`src/rtl/hcount_frame_accum.sv`:
```
// Frame accumulator for the 32-lane h_plus/h_minus counters: sums per-beat counts over
// a frame and hands the totals, their difference and the beat count to the decision logic.
module hcount_frame_accum #(
    parameter int LANES = 32,
    parameter int CW    = 7,
    parameter int AW    = 16,
    parameter int BW    = 10
) (
    input  logic                 clk,
    input  logic                 rst,
    input  logic                 in_valid,
    output logic                 in_ready,
    input  logic                 in_last,
    input  logic [CW-1:0]        h_plus_in,
    input  logic [CW-1:0]        h_minus_in,
    output logic                 out_valid,
    input  logic                 out_ready,
    output logic [AW-1:0]        sum_plus,
    output logic [AW-1:0]        sum_minus,
    output logic signed [AW:0]   diff,
    output logic [BW-1:0]        beats,
    output logic                 ovf,
    output logic                 range_err
);

    // state | meaning
    // IDLE  | no beat of the current frame accepted yet
    // ACC   | frame in progress, accumulating beats
    // DONE  | frame totals presented, waiting for out_ready
    typedef enum logic [1:0] {IDLE, ACC, DONE} state_t;
    state_t state;

    localparam logic [CW-1:0] LANES_C = CW'(LANES);

    logic            accept;
    logic            plus_hi, minus_hi;
    logic [CW-1:0]   plus_c, minus_c;
    logic [AW:0]     plus_raw, minus_raw;
    logic [AW-1:0]   plus_nxt, minus_nxt;
    logic            plus_sat, minus_sat, beats_sat;

    assign in_ready = !rst && (state != DONE);
    assign accept   = in_valid && in_ready;

    // Clamped, saturating next-sum values; only committed on an accepted beat.
    always_comb begin
        plus_hi   = h_plus_in > LANES_C;
        minus_hi  = h_minus_in > LANES_C;
        plus_c    = plus_hi ? LANES_C : h_plus_in;
        minus_c   = minus_hi ? LANES_C : h_minus_in;
        plus_raw  = {1'b0, sum_plus} + (AW+1)'(plus_c);
        minus_raw = {1'b0, sum_minus} + (AW+1)'(minus_c);
        plus_sat  = plus_raw[AW];
        minus_sat = minus_raw[AW];
        plus_nxt  = plus_sat ? {AW{1'b1}} : plus_raw[AW-1:0];
        minus_nxt = minus_sat ? {AW{1'b1}} : minus_raw[AW-1:0];
        beats_sat = &beats;
    end

    always_ff @(posedge clk) begin
        if (rst) begin
            state     <= IDLE;
            sum_plus  <= '0;
            sum_minus <= '0;
            diff      <= '0;
            beats     <= '0;
            ovf       <= 1'b0;
            range_err <= 1'b0;
            out_valid <= 1'b0;
        end else begin
            case (state)
                IDLE, ACC: begin
                    if (accept) begin
                        sum_plus  <= plus_nxt;
                        sum_minus <= minus_nxt;
                        diff      <= $signed({1'b0, plus_nxt}) - $signed({1'b0, minus_nxt});
                        beats     <= beats_sat ? beats : beats + 1'b1;
                        ovf       <= ovf | plus_sat | minus_sat | beats_sat;
                        range_err <= range_err | plus_hi | minus_hi;
                        out_valid <= in_last;
                        state     <= in_last ? DONE : ACC;
                    end
                end
                DONE: begin
                    // out_valid is always high here, so out_ready alone completes the handshake
                    if (out_ready) begin
                        sum_plus  <= '0;
                        sum_minus <= '0;
                        diff      <= '0;
                        beats     <= '0;
                        ovf       <= 1'b0;
                        range_err <= 1'b0;
                        out_valid <= 1'b0;
                        state     <= IDLE;
                    end
                end
                default: state <= IDLE;
            endcase
        end
    end

endmodule
```
`config.mk`:
```
export PLATFORM = ihp-sg13g2
export DESIGN_NAME = hcount_frame_accum
export DESIGN_NICKNAME = d
export VERILOG_FILES = /design/src/rtl/hcount_frame_accum.sv
export SDC_FILE = /design/constraint.sdc
export NUM_CORES = 1
export LEC_CHECK = 0
export BUFFER_PORTS_ARGS = -buffer_cell sg13g2_buf_4
export CAP_MARGIN = 20
export CORE_MARGIN = 17
export CORE_UTILIZATION = 40
export DETAILED_ROUTE_END_ITERATION = 10
export GPL_ROUTABILITY_DRIVEN = 0
export PLACE_DENSITY = 0.7
export REMOVE_ABC_BUFFERS = 1
export SLEW_MARGIN = 40
export SYNTH_ARGS = -nofsm -noshare
export SYNTH_HDL_FRONTEND = slang
export SYNTH_SLANG_ARGS = --single-unit
```
`constraint.sdc`:
```
create_clock -name clk -period 3.05 [get_ports clk]
set_clock_uncertainty 0.2 [all_clocks]
set_input_delay 0.305 -clock clk [delete_from_list [all_inputs] [get_ports clk]]
set_output_delay 0.305 -clock clk [all_outputs]
set_load 0.02 [all_outputs]
```
-- Yosys cells after proc, flatten, opt, wreduce, memory -nomap -nowiden
Cells that the tools add are included.
W data, S select, Z words.
- flip-flop bits (word level): 64
- input port bits: 19
- output and inout bits: 63
- logic and storage cells: 62
- add/sub/neg operators: 4
- order comparisons: 2
- equal/unequal tests: 6
- muxes and demuxes: 27
- bitwise gates (word level): 5
- reduce and logical (&&, ||, !) cells: 10
- operator list (cell ; number):
    $mux W16 ; 5
    $pmux W16 S2 ; 2
    $add A16 B7 Y17 ; 2
    $mux W17 ; 2
    $pmux W17 S2 ; 1
    $mux W10 ; 3
    $pmux W10 S2 ; 1
    $sub A16 B16 Y17 ; 1
    $gt A7 B6 Y1 const B ; 2
    $mux W7 ; 2
    $add A10 B1 Y10 const B ; 1
    $reduce_and A10 Y1 ; 1
    $ne A2 B2 Y1 const B ; 4
    $mux W2 ; 3
    $pmux W1 S2 ; 3
    $or A1 B1 Y1 ; 5
    $mux W1 ; 4
    $pmux W2 S2 ; 1
    $reduce_and A4 Y1 ; 1
    $reduce_and A3 Y1 ; 1
    $eq A2 B1 Y1 const B ; 1
    $eq A2 B2 Y1 const B ; 1
    $logic_and A1 B1 Y1 ; 2
    $logic_not A2 Y1 ; 1
    4 further kinds ; 4

-- Longest topological paths before layout
Gate-level depths: netlist of run 1.
- word-level depth: 8
- mapped depth: 17
- mapped depth without buffers: 13

-- Least setup slack after synthesis of run 1
No wires, ideal clock.
- kind: input port to flip-flop
- from: input port h_minus_in[1]
- to: register diff[13]
- setup time: 0.121 ns
- arrival: 2.296 ns
- required time: 2.729 ns
- setup slack: 0.433 ns
- cell stages on the path: 16
- buffers on the path: 3
- cell sequence: buf_8 a22oi_1 a221oi_1 or3_1 buf_8 a21o_1 nand4_1 a221oi_1 o21ai_1 a221oi_1 o21ai_1 buf_8 and3_2 a21oi_2 mux2_1 a21oi_2
- cells in the longest elaborated chain, start to end: 7
- RTL lines (what ; RTL line ; RTL):
    start: declaration ; 15 ; input logic [CW-1:0] h_minus_in,
    $gt A7 B6 Y1 ; 48 ; minus_hi = h_minus_in > LANES_C;
    $mux W7 * ; 50 ; minus_c = minus_hi ? LANES_C : h_minus_in;
    $add A16 B7 Y17 * ; 52 ; minus_raw = {1'b0, sum_minus} + (AW+1)'(minus_c);
    $mux W16 * ; 56 ; minus_nxt = minus_sat ? {AW{1'b1}} : minus_raw[AW-1:0];
    $sub A16 B16 Y17 * ; 76 ; diff <= $signed({1'b0, plus_nxt}) - $signed({1'b0, minus_nxt});
    $mux W17 * ; 73 ; if (accept) begin
    $pmux W17 S2 * ; 71 ; case (state)
    end signal: assignment ; 76 ;
    end: declaration ; 20 ; output logic signed [AW:0] diff,
Every way passes the cells marked *; elsewhere a longest branch is shown, timed or not. The select of a mux whose other input is x is not followed.
A chain may end at the register's enable or synchronous reset.

-- Worst setup path in the final report of run 1
- from: register sum_plus[0]
- to: register diff[14]
- cells in the longest elaborated chain, start to end: 5
- RTL lines (what ; RTL line ; RTL):
    start: declaration ; 18 ; output logic [AW-1:0] sum_plus,
    start signal: assignment ; 74 ; sum_plus <= plus_nxt;
    $add A16 B7 Y17 ; 51 ; plus_raw = {1'b0, sum_plus} + (AW+1)'(plus_c);
    $mux W16 ; 55 ; plus_nxt = plus_sat ? {AW{1'b1}} : plus_raw[AW-1:0];
    $sub A16 B16 Y17 ; 76 ;
    $mux W17 ; 73 ;
    $pmux W17 S2 ; 71 ;
No other way between the ends. The select of a mux whose other input is x is not followed.

==> results.yml, run 1 <==
cts:
  insertion_delay_ps: 300
  numCtsBuffers: 17
  cts.htree.levels: 4
  cts_tree: "done"
  clk_path_buf_depth: 2
  cts_resized: 0
  clock_sinks: 64
  cts-root-buf: "buf_8"
  clk_pin_slew_ps: 30
place:
  place_inst: 810
  portBuffers: 81
  pre_cts_slack_ps: 155
  dp_hpwl_um: 15900
floorplan:
  num_rows: 39
  dieHeight_um: 185
  nWellTaps: 0
  start_util_pct: 41.1
  ios: 82
  fp.dieW_um: 185
  core_sq_um: 22200
  die-area_sq_um: 34200
pwr:
  clock_power_share_pct: 42.2
  peakVddDrop_v: 0.00439
  p_switching_mw: 0.505
  p_sw_share_pct: 19.4
  p_total_mw: 2.60
  leakagePower_nw: 744
  p_comb_share_pct: 12.0
  power.density_nw_per_um2: 230
  p_int_mw: 2.09
  p_seq_share_pct: 45.9
route:
  vias: 4950
  first_pass_iters: 4
  wl_metal2_um: 10500
  wl_per_cell_um: 23.9
  drt_iter0_drc: 282
  metal4WireLength_um: 544
  metal3WireLength_um: 8890
  antenna_left: 0
  viasPerCell: 5.96
  wl_um: 19900
  drc: 0
setup_path:
  critical_path_required_ps: 3010
  arrival_ps: 2720
  worst_path_largest_cell_delay_ps: 250
  cp-start-kind: "flop"
  critPathSlowestCell: "dfrbpq_1"
  worstSetupEndpointType: "flop"
  ff2ff_path_depth: 15
  worst_path_most_repeated_cell: "o21ai_1"
  worst-path-stages: 15
  timing.rr.start: "sum_plus[0]$_SDFFE_PP0P_"
  worstSetupPathType: "reg2reg"
  reg2reg_to: "diff[14]$_SDFFE_PP0P_"
  crit_fanout: 8
  ff2ff_setup_slack_ps: 290
  crit_buf_inv: 2
  crit_family: "compound AO/OA/AOI/OAI gates"
  crit_chain: "a22oi_1 > nor3_1 > a221oi_1 > buf_1 > buf_1 > nor3_1 > mux2_1 > a21oi_1 > o21ai_1 > a21o_1 > o21ai_1 > nor2b_1 > nand3_1 > xor2_1 > o21ai_1"
global_route:
  grt_util_metal4_pct: 0
  grtUsagemetal3_pct: 12.9
  grt_pass1_vias: 4998
  track_usage_pct: 7.97
  gr-usage-metal2_pct: 19.7
  antenna_found_initial: 0
  grt_max_degree: 17
  busiest_layer: "Metal2"
  grt_pass1_wl_um: 31500
  grt-ovfl-total: 0
yosys:
  synth_commonest_cells: "nor2_1, nand2_1, dfrbpq_1"
  synth_ff_type: "dfrbpq_1"
  synth.top_cell.area_share_pct: 34.4
  postSynthCellCount: 673
  synth_top_cell_by_area: "dfrbpq_1"
  yosys.cell_count.top_type: "nor2_1"
  syn-cell-area_sq_um: 9120
  synthTopCellsByArea: "dfrbpq_1, nor2_1, nand2_1"
  synth.distinct_cells: 39
  syn_area_per_cell_sq_um: 13.6
  seq_area_frac_synth_pct: 34.4
  ys.warnings.count: 1
  ys_seq_elements: 64
min_path:
  min_path_cells: 3
  min_to: "state[1]$_SDFFE_PP0P_"
  hp-class: "in2reg"
  worstHoldStart: "out_ready"
layout:
  n_antenna_cell: 0
  instances_no_fill: 831
  post-route-util_pct: 50.8
  area_growth_pct: 23.7
  nets: 852
  drive_gt1_share_pct: 14.6
sta:
  fanout_violations: 1
  maxSlewViolCount: 0
  post-route-period-util_pct: 90.5
  finalSetupViolations: 0
  rsz0062_at_grt: "false"
  fmax_ghz: 0.362
  slew_headroom_pct: 87.4
  tightestPinTransition_ps: 317
  post-route-min-period_ps: 2760
  hold_violations: 0
  postLayoutSetupSlackWorst_ps: 289
  fin_setup_tns_ps: 0
job:
  drv_cap: 0
status:
  violations: "max-fanout violations"
  status: "finished, violations left"
repair_timing:
item	CTS	global route
hold buffers	3	0
setup buffers	0	1
endpoints found under the setup margin	0	3
hold endpoints to repair	7	0
layer usage:
layer   vias to the layer above  part of all wire (%)
Metal5                        -                     0
Metal2                     2200                    53
Metal3                      107                    45
Metal1                     2643                     -
Metal4                        0                   2.7
how the worst max path moves through the flow:
| stage | start | endpoint | slack, ps |
|---|---|---|---|
| floorplan | h_plus_in[1] | diff[13]$_SDFFE_PP0P_ | 160 |
| global placement | h_plus_in[6] | diff[14]$_SDFFE_PP0P_ | 250 |
| detailed placement | h_minus_in[1] | diff[15]$_SDFFE_PP0P_ | 150 |
| CTS | sum_minus[1]$_SDFFE_PP0P_ | diff[15]$_SDFFE_PP0P_ | 240 |
| global route | sum_minus[1]$_SDFFE_PP0P_ | diff[15]$_SDFFE_PP0P_ | 20 |
| finish | sum_plus[0]$_SDFFE_PP0P_ | diff[14]$_SDFFE_PP0P_ | 290 |
tightest hold or removal path, cell delays in order:
cell and delay (ps):
buf_4 70, nand2b_1 70, a21oi_1 60
layout make-up:
class | instances | area [sq um]
tie | 64 | 464
multi-input combinational | 533 | 5250
fill | 1336 | 10900
clock buffer | 17 | 749
sequential | 64 | 3140
inverter | 23 | 125
timing repair buffer | 130 | 1560
flip-flops by register name, summed over array words and instances, names as in the netlist:
| signal | cells |
|---|---|
| beats | 10 |
| diff | 17 |
| sum_minus | 16 |
| ovf | 1 |
| out_valid | 1 |
| state | 2 |
| range_err | 1 |
| sum_plus | 16 |
cells in the final DEF (no fill, tap or decap), types with 4 or more instances in the layout:
| cell | synthesis | final |
|---|---|---|
| a21o_1 | 10 | 10 |
| a21oi_1 | 36 | 36 |
| a21oi_2 | 4 | 4 |
| a221oi_1 | 10 | 10 |
| a22oi_1 | 48 | 48 |
| and2_1 | 16 | 16 |
| and3_1 | 5 | 5 |
| and4_1 | 6 | 6 |
| buf_1 | 28 | 45 |
| buf_16 | 0 | 16 |
| buf_4 | 10 | 81 |
| dfrbpq_1 | 64 | 64 |
| inv_1 | 23 | 23 |
| mux2_1 | 6 | 6 |
| nand2_1 | 78 | 78 |
| nand2b_1 | 12 | 12 |
| nand3_1 | 29 | 29 |
| nand4_1 | 18 | 18 |
| nor2_1 | 95 | 95 |
| nor2_2 | 4 | 4 |
| nor2b_1 | 6 | 6 |
| nor3_1 | 21 | 21 |
| nor4_1 | 6 | 6 |
| o21ai_1 | 45 | 45 |
| or2_1 | 12 | 12 |
| or3_1 | 9 | 9 |
| tiehi | 1 | 64 |
| xnor2_1 | 23 | 23 |
| xor2_1 | 17 | 17 |
metrics by stage:
stage          hold WS (ps)  instance area, sq um
3_3_place_gp           60.0                 10500
3_5_place_dp           63.9                 10500
5_1_grt                47.8                 11300
6_report               62.3                 11300
2_1_floorplan          51.7                  8970
4_1_cts                21.4                 11300
logic make-up (layout without fill, tap and decap cells):
| family | after synthesis | in the layout | share of synthesized area (%) |
|---|---|---|---|
| other cells | 1 | 64 | 0.0796 |
| flops | 64 | 64 | 34.4 |
| simple gates | 331 | 331 | 31.9 |
| mux | 9 | 9 | 1.85 |
| xor+xnor | 40 | 40 | 6.37 |
| compound gates | 153 | 153 | 17.4 |
| buf+inv | 75 | 170 | 8.02 |
power by group through the flow:
stage / sequential [mW] / combinational [mW] / clock, mW
2_1_floorplan: 1.21 / 0.172 / 0
3_3_place_gp: 1.20 / 0.302 / 0
3_5_place_dp: 1.20 / 0.305 / 0
4_1_cts: 1.19 / 0.309 / 1.12
5_1_grt: 1.20 / 0.343 / 1.15
6_report: 1.19 / 0.311 / 1.10
Power figures use the tool's default switching activity.
==> run 2, diff against run 1 <==
- RECOVER_POWER: unset -> 100
==> run 2 against run 1 <==
Against the previous run: critical path depth down 1; largest power group unchanged; final area down 4.2%; sequential share of layout area up 1.2 points; the run still ends with max-fanout violations unresolved; power down 0.74%; largest cell class unchanged; hold slack worse by 3.2 ps; critical endpoint is now diff[13]$_SDFFE_PP0P_.
==> results.yml, run 2 (synthesized netlist as in run 1, its figures left out) <==
place:
  placed_cell_area_sq_um: 10500
  dp_hpwl_um: 15900
  pre_cts_slack_ps: 155
  place_inst: 810
  portBuffers: 81
sta:
  slew_headroom_pct: 87.5
  finalSetupViolations: 0
  hold_ws_ps: 59.1
  fin_setup_tns_ps: 0
  tightestPinTransition_ps: 314
  rsz0062_at_grt: "false"
  post-route-period-util_pct: 91.3
  hold_violations: 0
  fmax_ghz: 0.359
  postLayoutSetupSlackWorst_ps: 266
  maxSlewViolCount: 0
  post-route-min-period_ps: 2780
  fanout_violations: 1
global_route:
  antenna_found_initial: 0
  grt_pass1_wl_um: 31500
  track_usage_pct: 7.97
  grt_pass1_vias: 4998
  grt_max_degree: 17
  grt-ovfl-total: 0
route:
  drt_iter0_drc: 263
  wl_per_cell_um: 24.0
  vias: 4969
  wl_um: 20000
  first_pass_iters: 5
  viasPerCell: 5.98
  antenna_left: 0
  drc: 0
layout:
  largest_reg_flops: 17
  instances_no_fill: 831
  final_cell_area_sq_um: 10800
  post-route-util_pct: 48.6
  n_antenna_cell: 0
  nFillCells: 1370
  final_common_cell: "buf_1"
  drive_gt1_share_pct: 6.50
  top_register: "diff"
  reg_top3: "diff (17), sum_minus (16), sum_plus (16)"
  layout_common_cells: "buf_1, nor2_1, nand2_1"
  nets: 852
  area_growth_pct: 18.5
setup_path:
  crit_fanout: 8
  worstSetupEndpointType: "flop"
  worstSetupPathType: "reg2reg"
  cp-start-kind: "flop"
  critical_path_required_ps: 3020
  arrival_ps: 2750
status:
  status: "finished, violations left"
  violations: "max-fanout violations"
job:
  drv_cap: 0
cts:
  cts-root-buf: "buf_8"
  cts_tree: "done"
  clk_pin_slew_ps: 30
  cts.htree.levels: 4
  numCtsBuffers: 17
  cts_resized: 0
  clk_path_buf_depth: 2
  insertion_delay_ps: 300
  clock_sinks: 64
pwr:
  p_total_mw: 2.58
  peakVddDrop_v: 0.00440
  leakagePower_nw: 758
  power.density_nw_per_um2: 239
floorplan:
  die-area_sq_um: 34200
  core_sq_um: 22200
  dieHeight_um: 185
  start_util_pct: 41.1
  ios: 82
  fp.dieW_um: 185
  num_rows: 39
  nWellTaps: 0
min_path:
  hp-class: "in2reg"
[run 2: what timing repair did]
action	CTS	global route
hold endpoints to repair	7	0
endpoints found under the setup margin	0	3
setup buffers	0	1
hold buffers	3	0
[run 2: cell type report]
| class | instances | area, sq um | share of cell area [%] |
|---|---|---|---|
| clock buffers | 17 | 749 | 6.94 |
| inverters | 23 | 125 | 1.16 |
| multi-input cells | 533 | 5230 | 48.4 |
| flip-flops and latches | 64 | 3140 | 29.0 |
| tie cells | 64 | 464 | 4.30 |
| repair buffers | 130 | 1100 | 10.1 |
[run 2: worst max-delay path: stages, from the launching register on]
cell	delay, ps
dfrbpq_1	260
a22oi_1	190
a221oi_1	220
or3_1	210
a21o_1	130
nand4_1	180
a221oi_1	240
o21ai_1	110
a221oi_1	140
buf_2	130
o21ai_1	70
and3_1	120
a21oi_1	180
mux2_1	210
a21oi_2	60
[run 2: report_power, final]
group | switching (mW) | total [mW] | internal [mW]
combinational | 0.177 | 0.290 | 0.113
sequential | 0.0137 | 1.19 | 1.18
clock | 0.315 | 1.10 | 0.783
total | 0.506 | 2.58 | 2.07
[run 2: final timing paths]
check,start,cells after the start,endpoint,slack [ps]
hold / removal,out_ready,3,state[1]$_SDFFE_PP0P_,60
setup / recovery,sum_minus[1]$_SDFFE_PP0P_,14,diff[13]$_SDFFE_PP0P_,270
setup reg to reg,sum_minus[1]$_SDFFE_PP0P_,14,diff[13]$_SDFFE_PP0P_,270
hold reg to reg,state[1]$_SDFFE_PP0P_,1,state[0]$_SDFFE_PP0P_,70
[run 2: routing by layer]
metal	wire, um	vias up	global-route usage, %	part of all wire (%)
Metal2	10500	2206	19.7	52
Metal4	543	2	0	2.7
Metal5	7	-	0	0.035
Metal1	-	2646	-	-
Metal3	8950	115	12.9	45
==> run 3, diff against run 2 <==
- CTS_BUF_LIST: unset -> sg13g2_buf_4 sg13g2_buf_8
- RECOVER_POWER: 100 -> unset
==> run 3 against run 2 <==
Against the previous run: the flow still finishes with violations (max-fanout violations); sequential power about the same; first-iteration DRC count up 1.9%; final area increased by 0.74%; largest power group unchanged; non-clock buffer count decreased by 3; combinational power is 6% higher.
==> results.yml, run 3 (synthesized netlist as in run 1, its figures left out) <==
status:
  status: "finished, violations left"
  violations: "max-fanout violations"
sta:
  fanout_violations: 1
  maxSlewViolCount: 0
  hold_ws_ps: 52.2
  tightestPinTransition_ps: 312
  rsz0062_at_grt: "false"
  post-route-min-period_ps: 2770
  fin_setup_tns_ps: 0
  fmax_ghz: 0.361
  slew_headroom_pct: 87.5
  finalSetupViolations: 0
  post-route-period-util_pct: 90.9
  hold_violations: 0
floorplan:
  num_rows: 39
  core_sq_um: 22200
  dieHeight_um: 185
  die-area_sq_um: 34200
  nWellTaps: 0
  fp.dieW_um: 185
  start_util_pct: 41.1
  ios: 82
cts:
  insertion_delay_ps: 230
  cts.hold.buffers_added: 0
  clk_path_buf_depth: 2
  clk_pin_slew_ps: 30
  clock_sinks: 64
  cts_resized: 0
  cts-root-buf: "buf_8"
  numCtsBuffers: 17
  cts_tree: "done"
  cts.htree.levels: 4
setup_path:
  worstSetupEndpointType: "flop"
  arrival_ps: 2670
  cp-start-kind: "flop"
  crit_fanout: 8
  crit_buf_inv: 2
  critPathSlowestCell: "dfrbpq_1"
  worst_path_largest_cell_delay_ps: 260
  critical_path_required_ps: 2950
  crit_chain: "a22oi_1 > a221oi_1 > or3_1 > a21o_1 > nand4_1 > a221oi_1 > o21ai_1 > a221oi_1 > buf_2 > o21ai_1 > buf_1 > nand4_1 > nand4_1 > xnor2_1 > o21ai_1"
  crit_family: "compound AO/OA/AOI/OAI gates"
  worstSetupPathType: "reg2reg"
route:
  first_pass_iters: 4
  antenna_left: 0
  wl_per_cell_um: 23.7
  viasPerCell: 5.95
  drt_iter0_drc: 268
  vias: 4923
  drc: 0
  wl_um: 19700
job:
  drv_cap: 0
layout:
  top_register: "diff"
  nets: 849
  largest_reg_flops: 17
  final_common_cell: "nor2_1"
  instances_no_fill: 828
  reg_top3: "diff (17), sum_minus (16), sum_plus (16)"
  n_antenna_cell: 0
  layout_common_cells: "nor2_1, buf_4, nand2_1"
  area_growth_pct: 19.3
  drive_gt1_share_pct: 14.6
global_route:
  antenna_found_initial: 0
  grt_pass1_vias: 4983
  grt_max_degree: 17
  track_usage_pct: 7.89
  grt_pass1_wl_um: 31300
  grt-ovfl-total: 0
pwr:
  power.density_nw_per_um2: 198
  peakVddDrop_v: 0.00285
  leakagePower_nw: 757
place:
  portBuffers: 81
  place_inst: 810
  dp_hpwl_um: 15900
min_path:
  hp-class: "in2reg"
run 3: cell types whose count changed in the layout (fill, tap and decap cells not counted):
| cell | previous run | this run |
|---|---|---|
| buf_1 | 109 | 45 |
| buf_4 | 17 | 81 |
| a21oi_2 | 3 | 4 |
| dlygate4sd3_1 | 3 | 0 |
| nor3_1 | 22 | 21 |
| buf_8 | 1 | 17 |
| buf_16 | 16 | 0 |
| nor3_2 | 1 | 2 |
| and3_2 | 0 | 1 |
| a21oi_1 | 37 | 36 |
| and3_1 | 6 | 5 |
run 3: final cells by class:
class,instances,area [sq um]
sequential,64,3140
timing repair buffer,127,1510
tie,64,464
inverter,23,125
fill,1367,11300
clock buffer,17,401
multi-input combinational,533,5250
run 3: path summary, 6_finish.rpt:
path,slack (ps),from,end,cells after the start
worst min-delay path,50,rst,sum_plus[5]$_SDFFE_PP0P_,2
worst max-delay path,280,sum_minus[1]$_SDFFE_PP0P_,diff[15]$_SDFFE_PP0P_,15
worst max register to register,280,sum_minus[1]$_SDFFE_PP0P_,diff[15]$_SDFFE_PP0P_,15
worst min register to register,70,state[1]$_SDFFE_PP0P_,state[0]$_SDFFE_PP0P_,1
run 3: where the power goes:
| part | switching, mW | internal, mW | total (mW) |
|---|---|---|---|
| clock network | 0.248 | 0.404 | 0.653 |
| logic | 0.178 | 0.131 | 0.308 |
| registers | 0.0154 | 1.18 | 1.19 |
| total | 0.441 | 1.71 | 2.15 |
run 3: per-layer routing:
metal / vias to the layer above / GRT usage, % / routed length [um]
Metal5: - / 0 / 0
Metal4: 0 / 0 / 591
Metal3: 87 / 12.9 / 8880
Metal2: 2199 / 19.3 / 10200
Metal1: 2637 / - / -
run 3: timing repair:
item,CTS,global route
endpoints found under the hold margin,0,0
setup buffers,0,1
endpoints found under the setup margin,0,3
run 3: stage by stage:
| stage | utilization, % | instance area, sq um | power (mW) | setup WS, ps |
|---|---|---|---|---|
| detailed placement | 47.1 | 10500 | 1.51 | 155 |
| CTS | 48.9 | 10900 | 2.17 | 225 |
| global placement | 47.1 | 10500 | 1.51 | 246 |
| finish | 49.0 | 10900 | 2.15 | 279 |
| floorplan | - | 8970 | 1.39 | 160 |
| global route | 49.0 | 10900 | 2.24 | 40.1 |
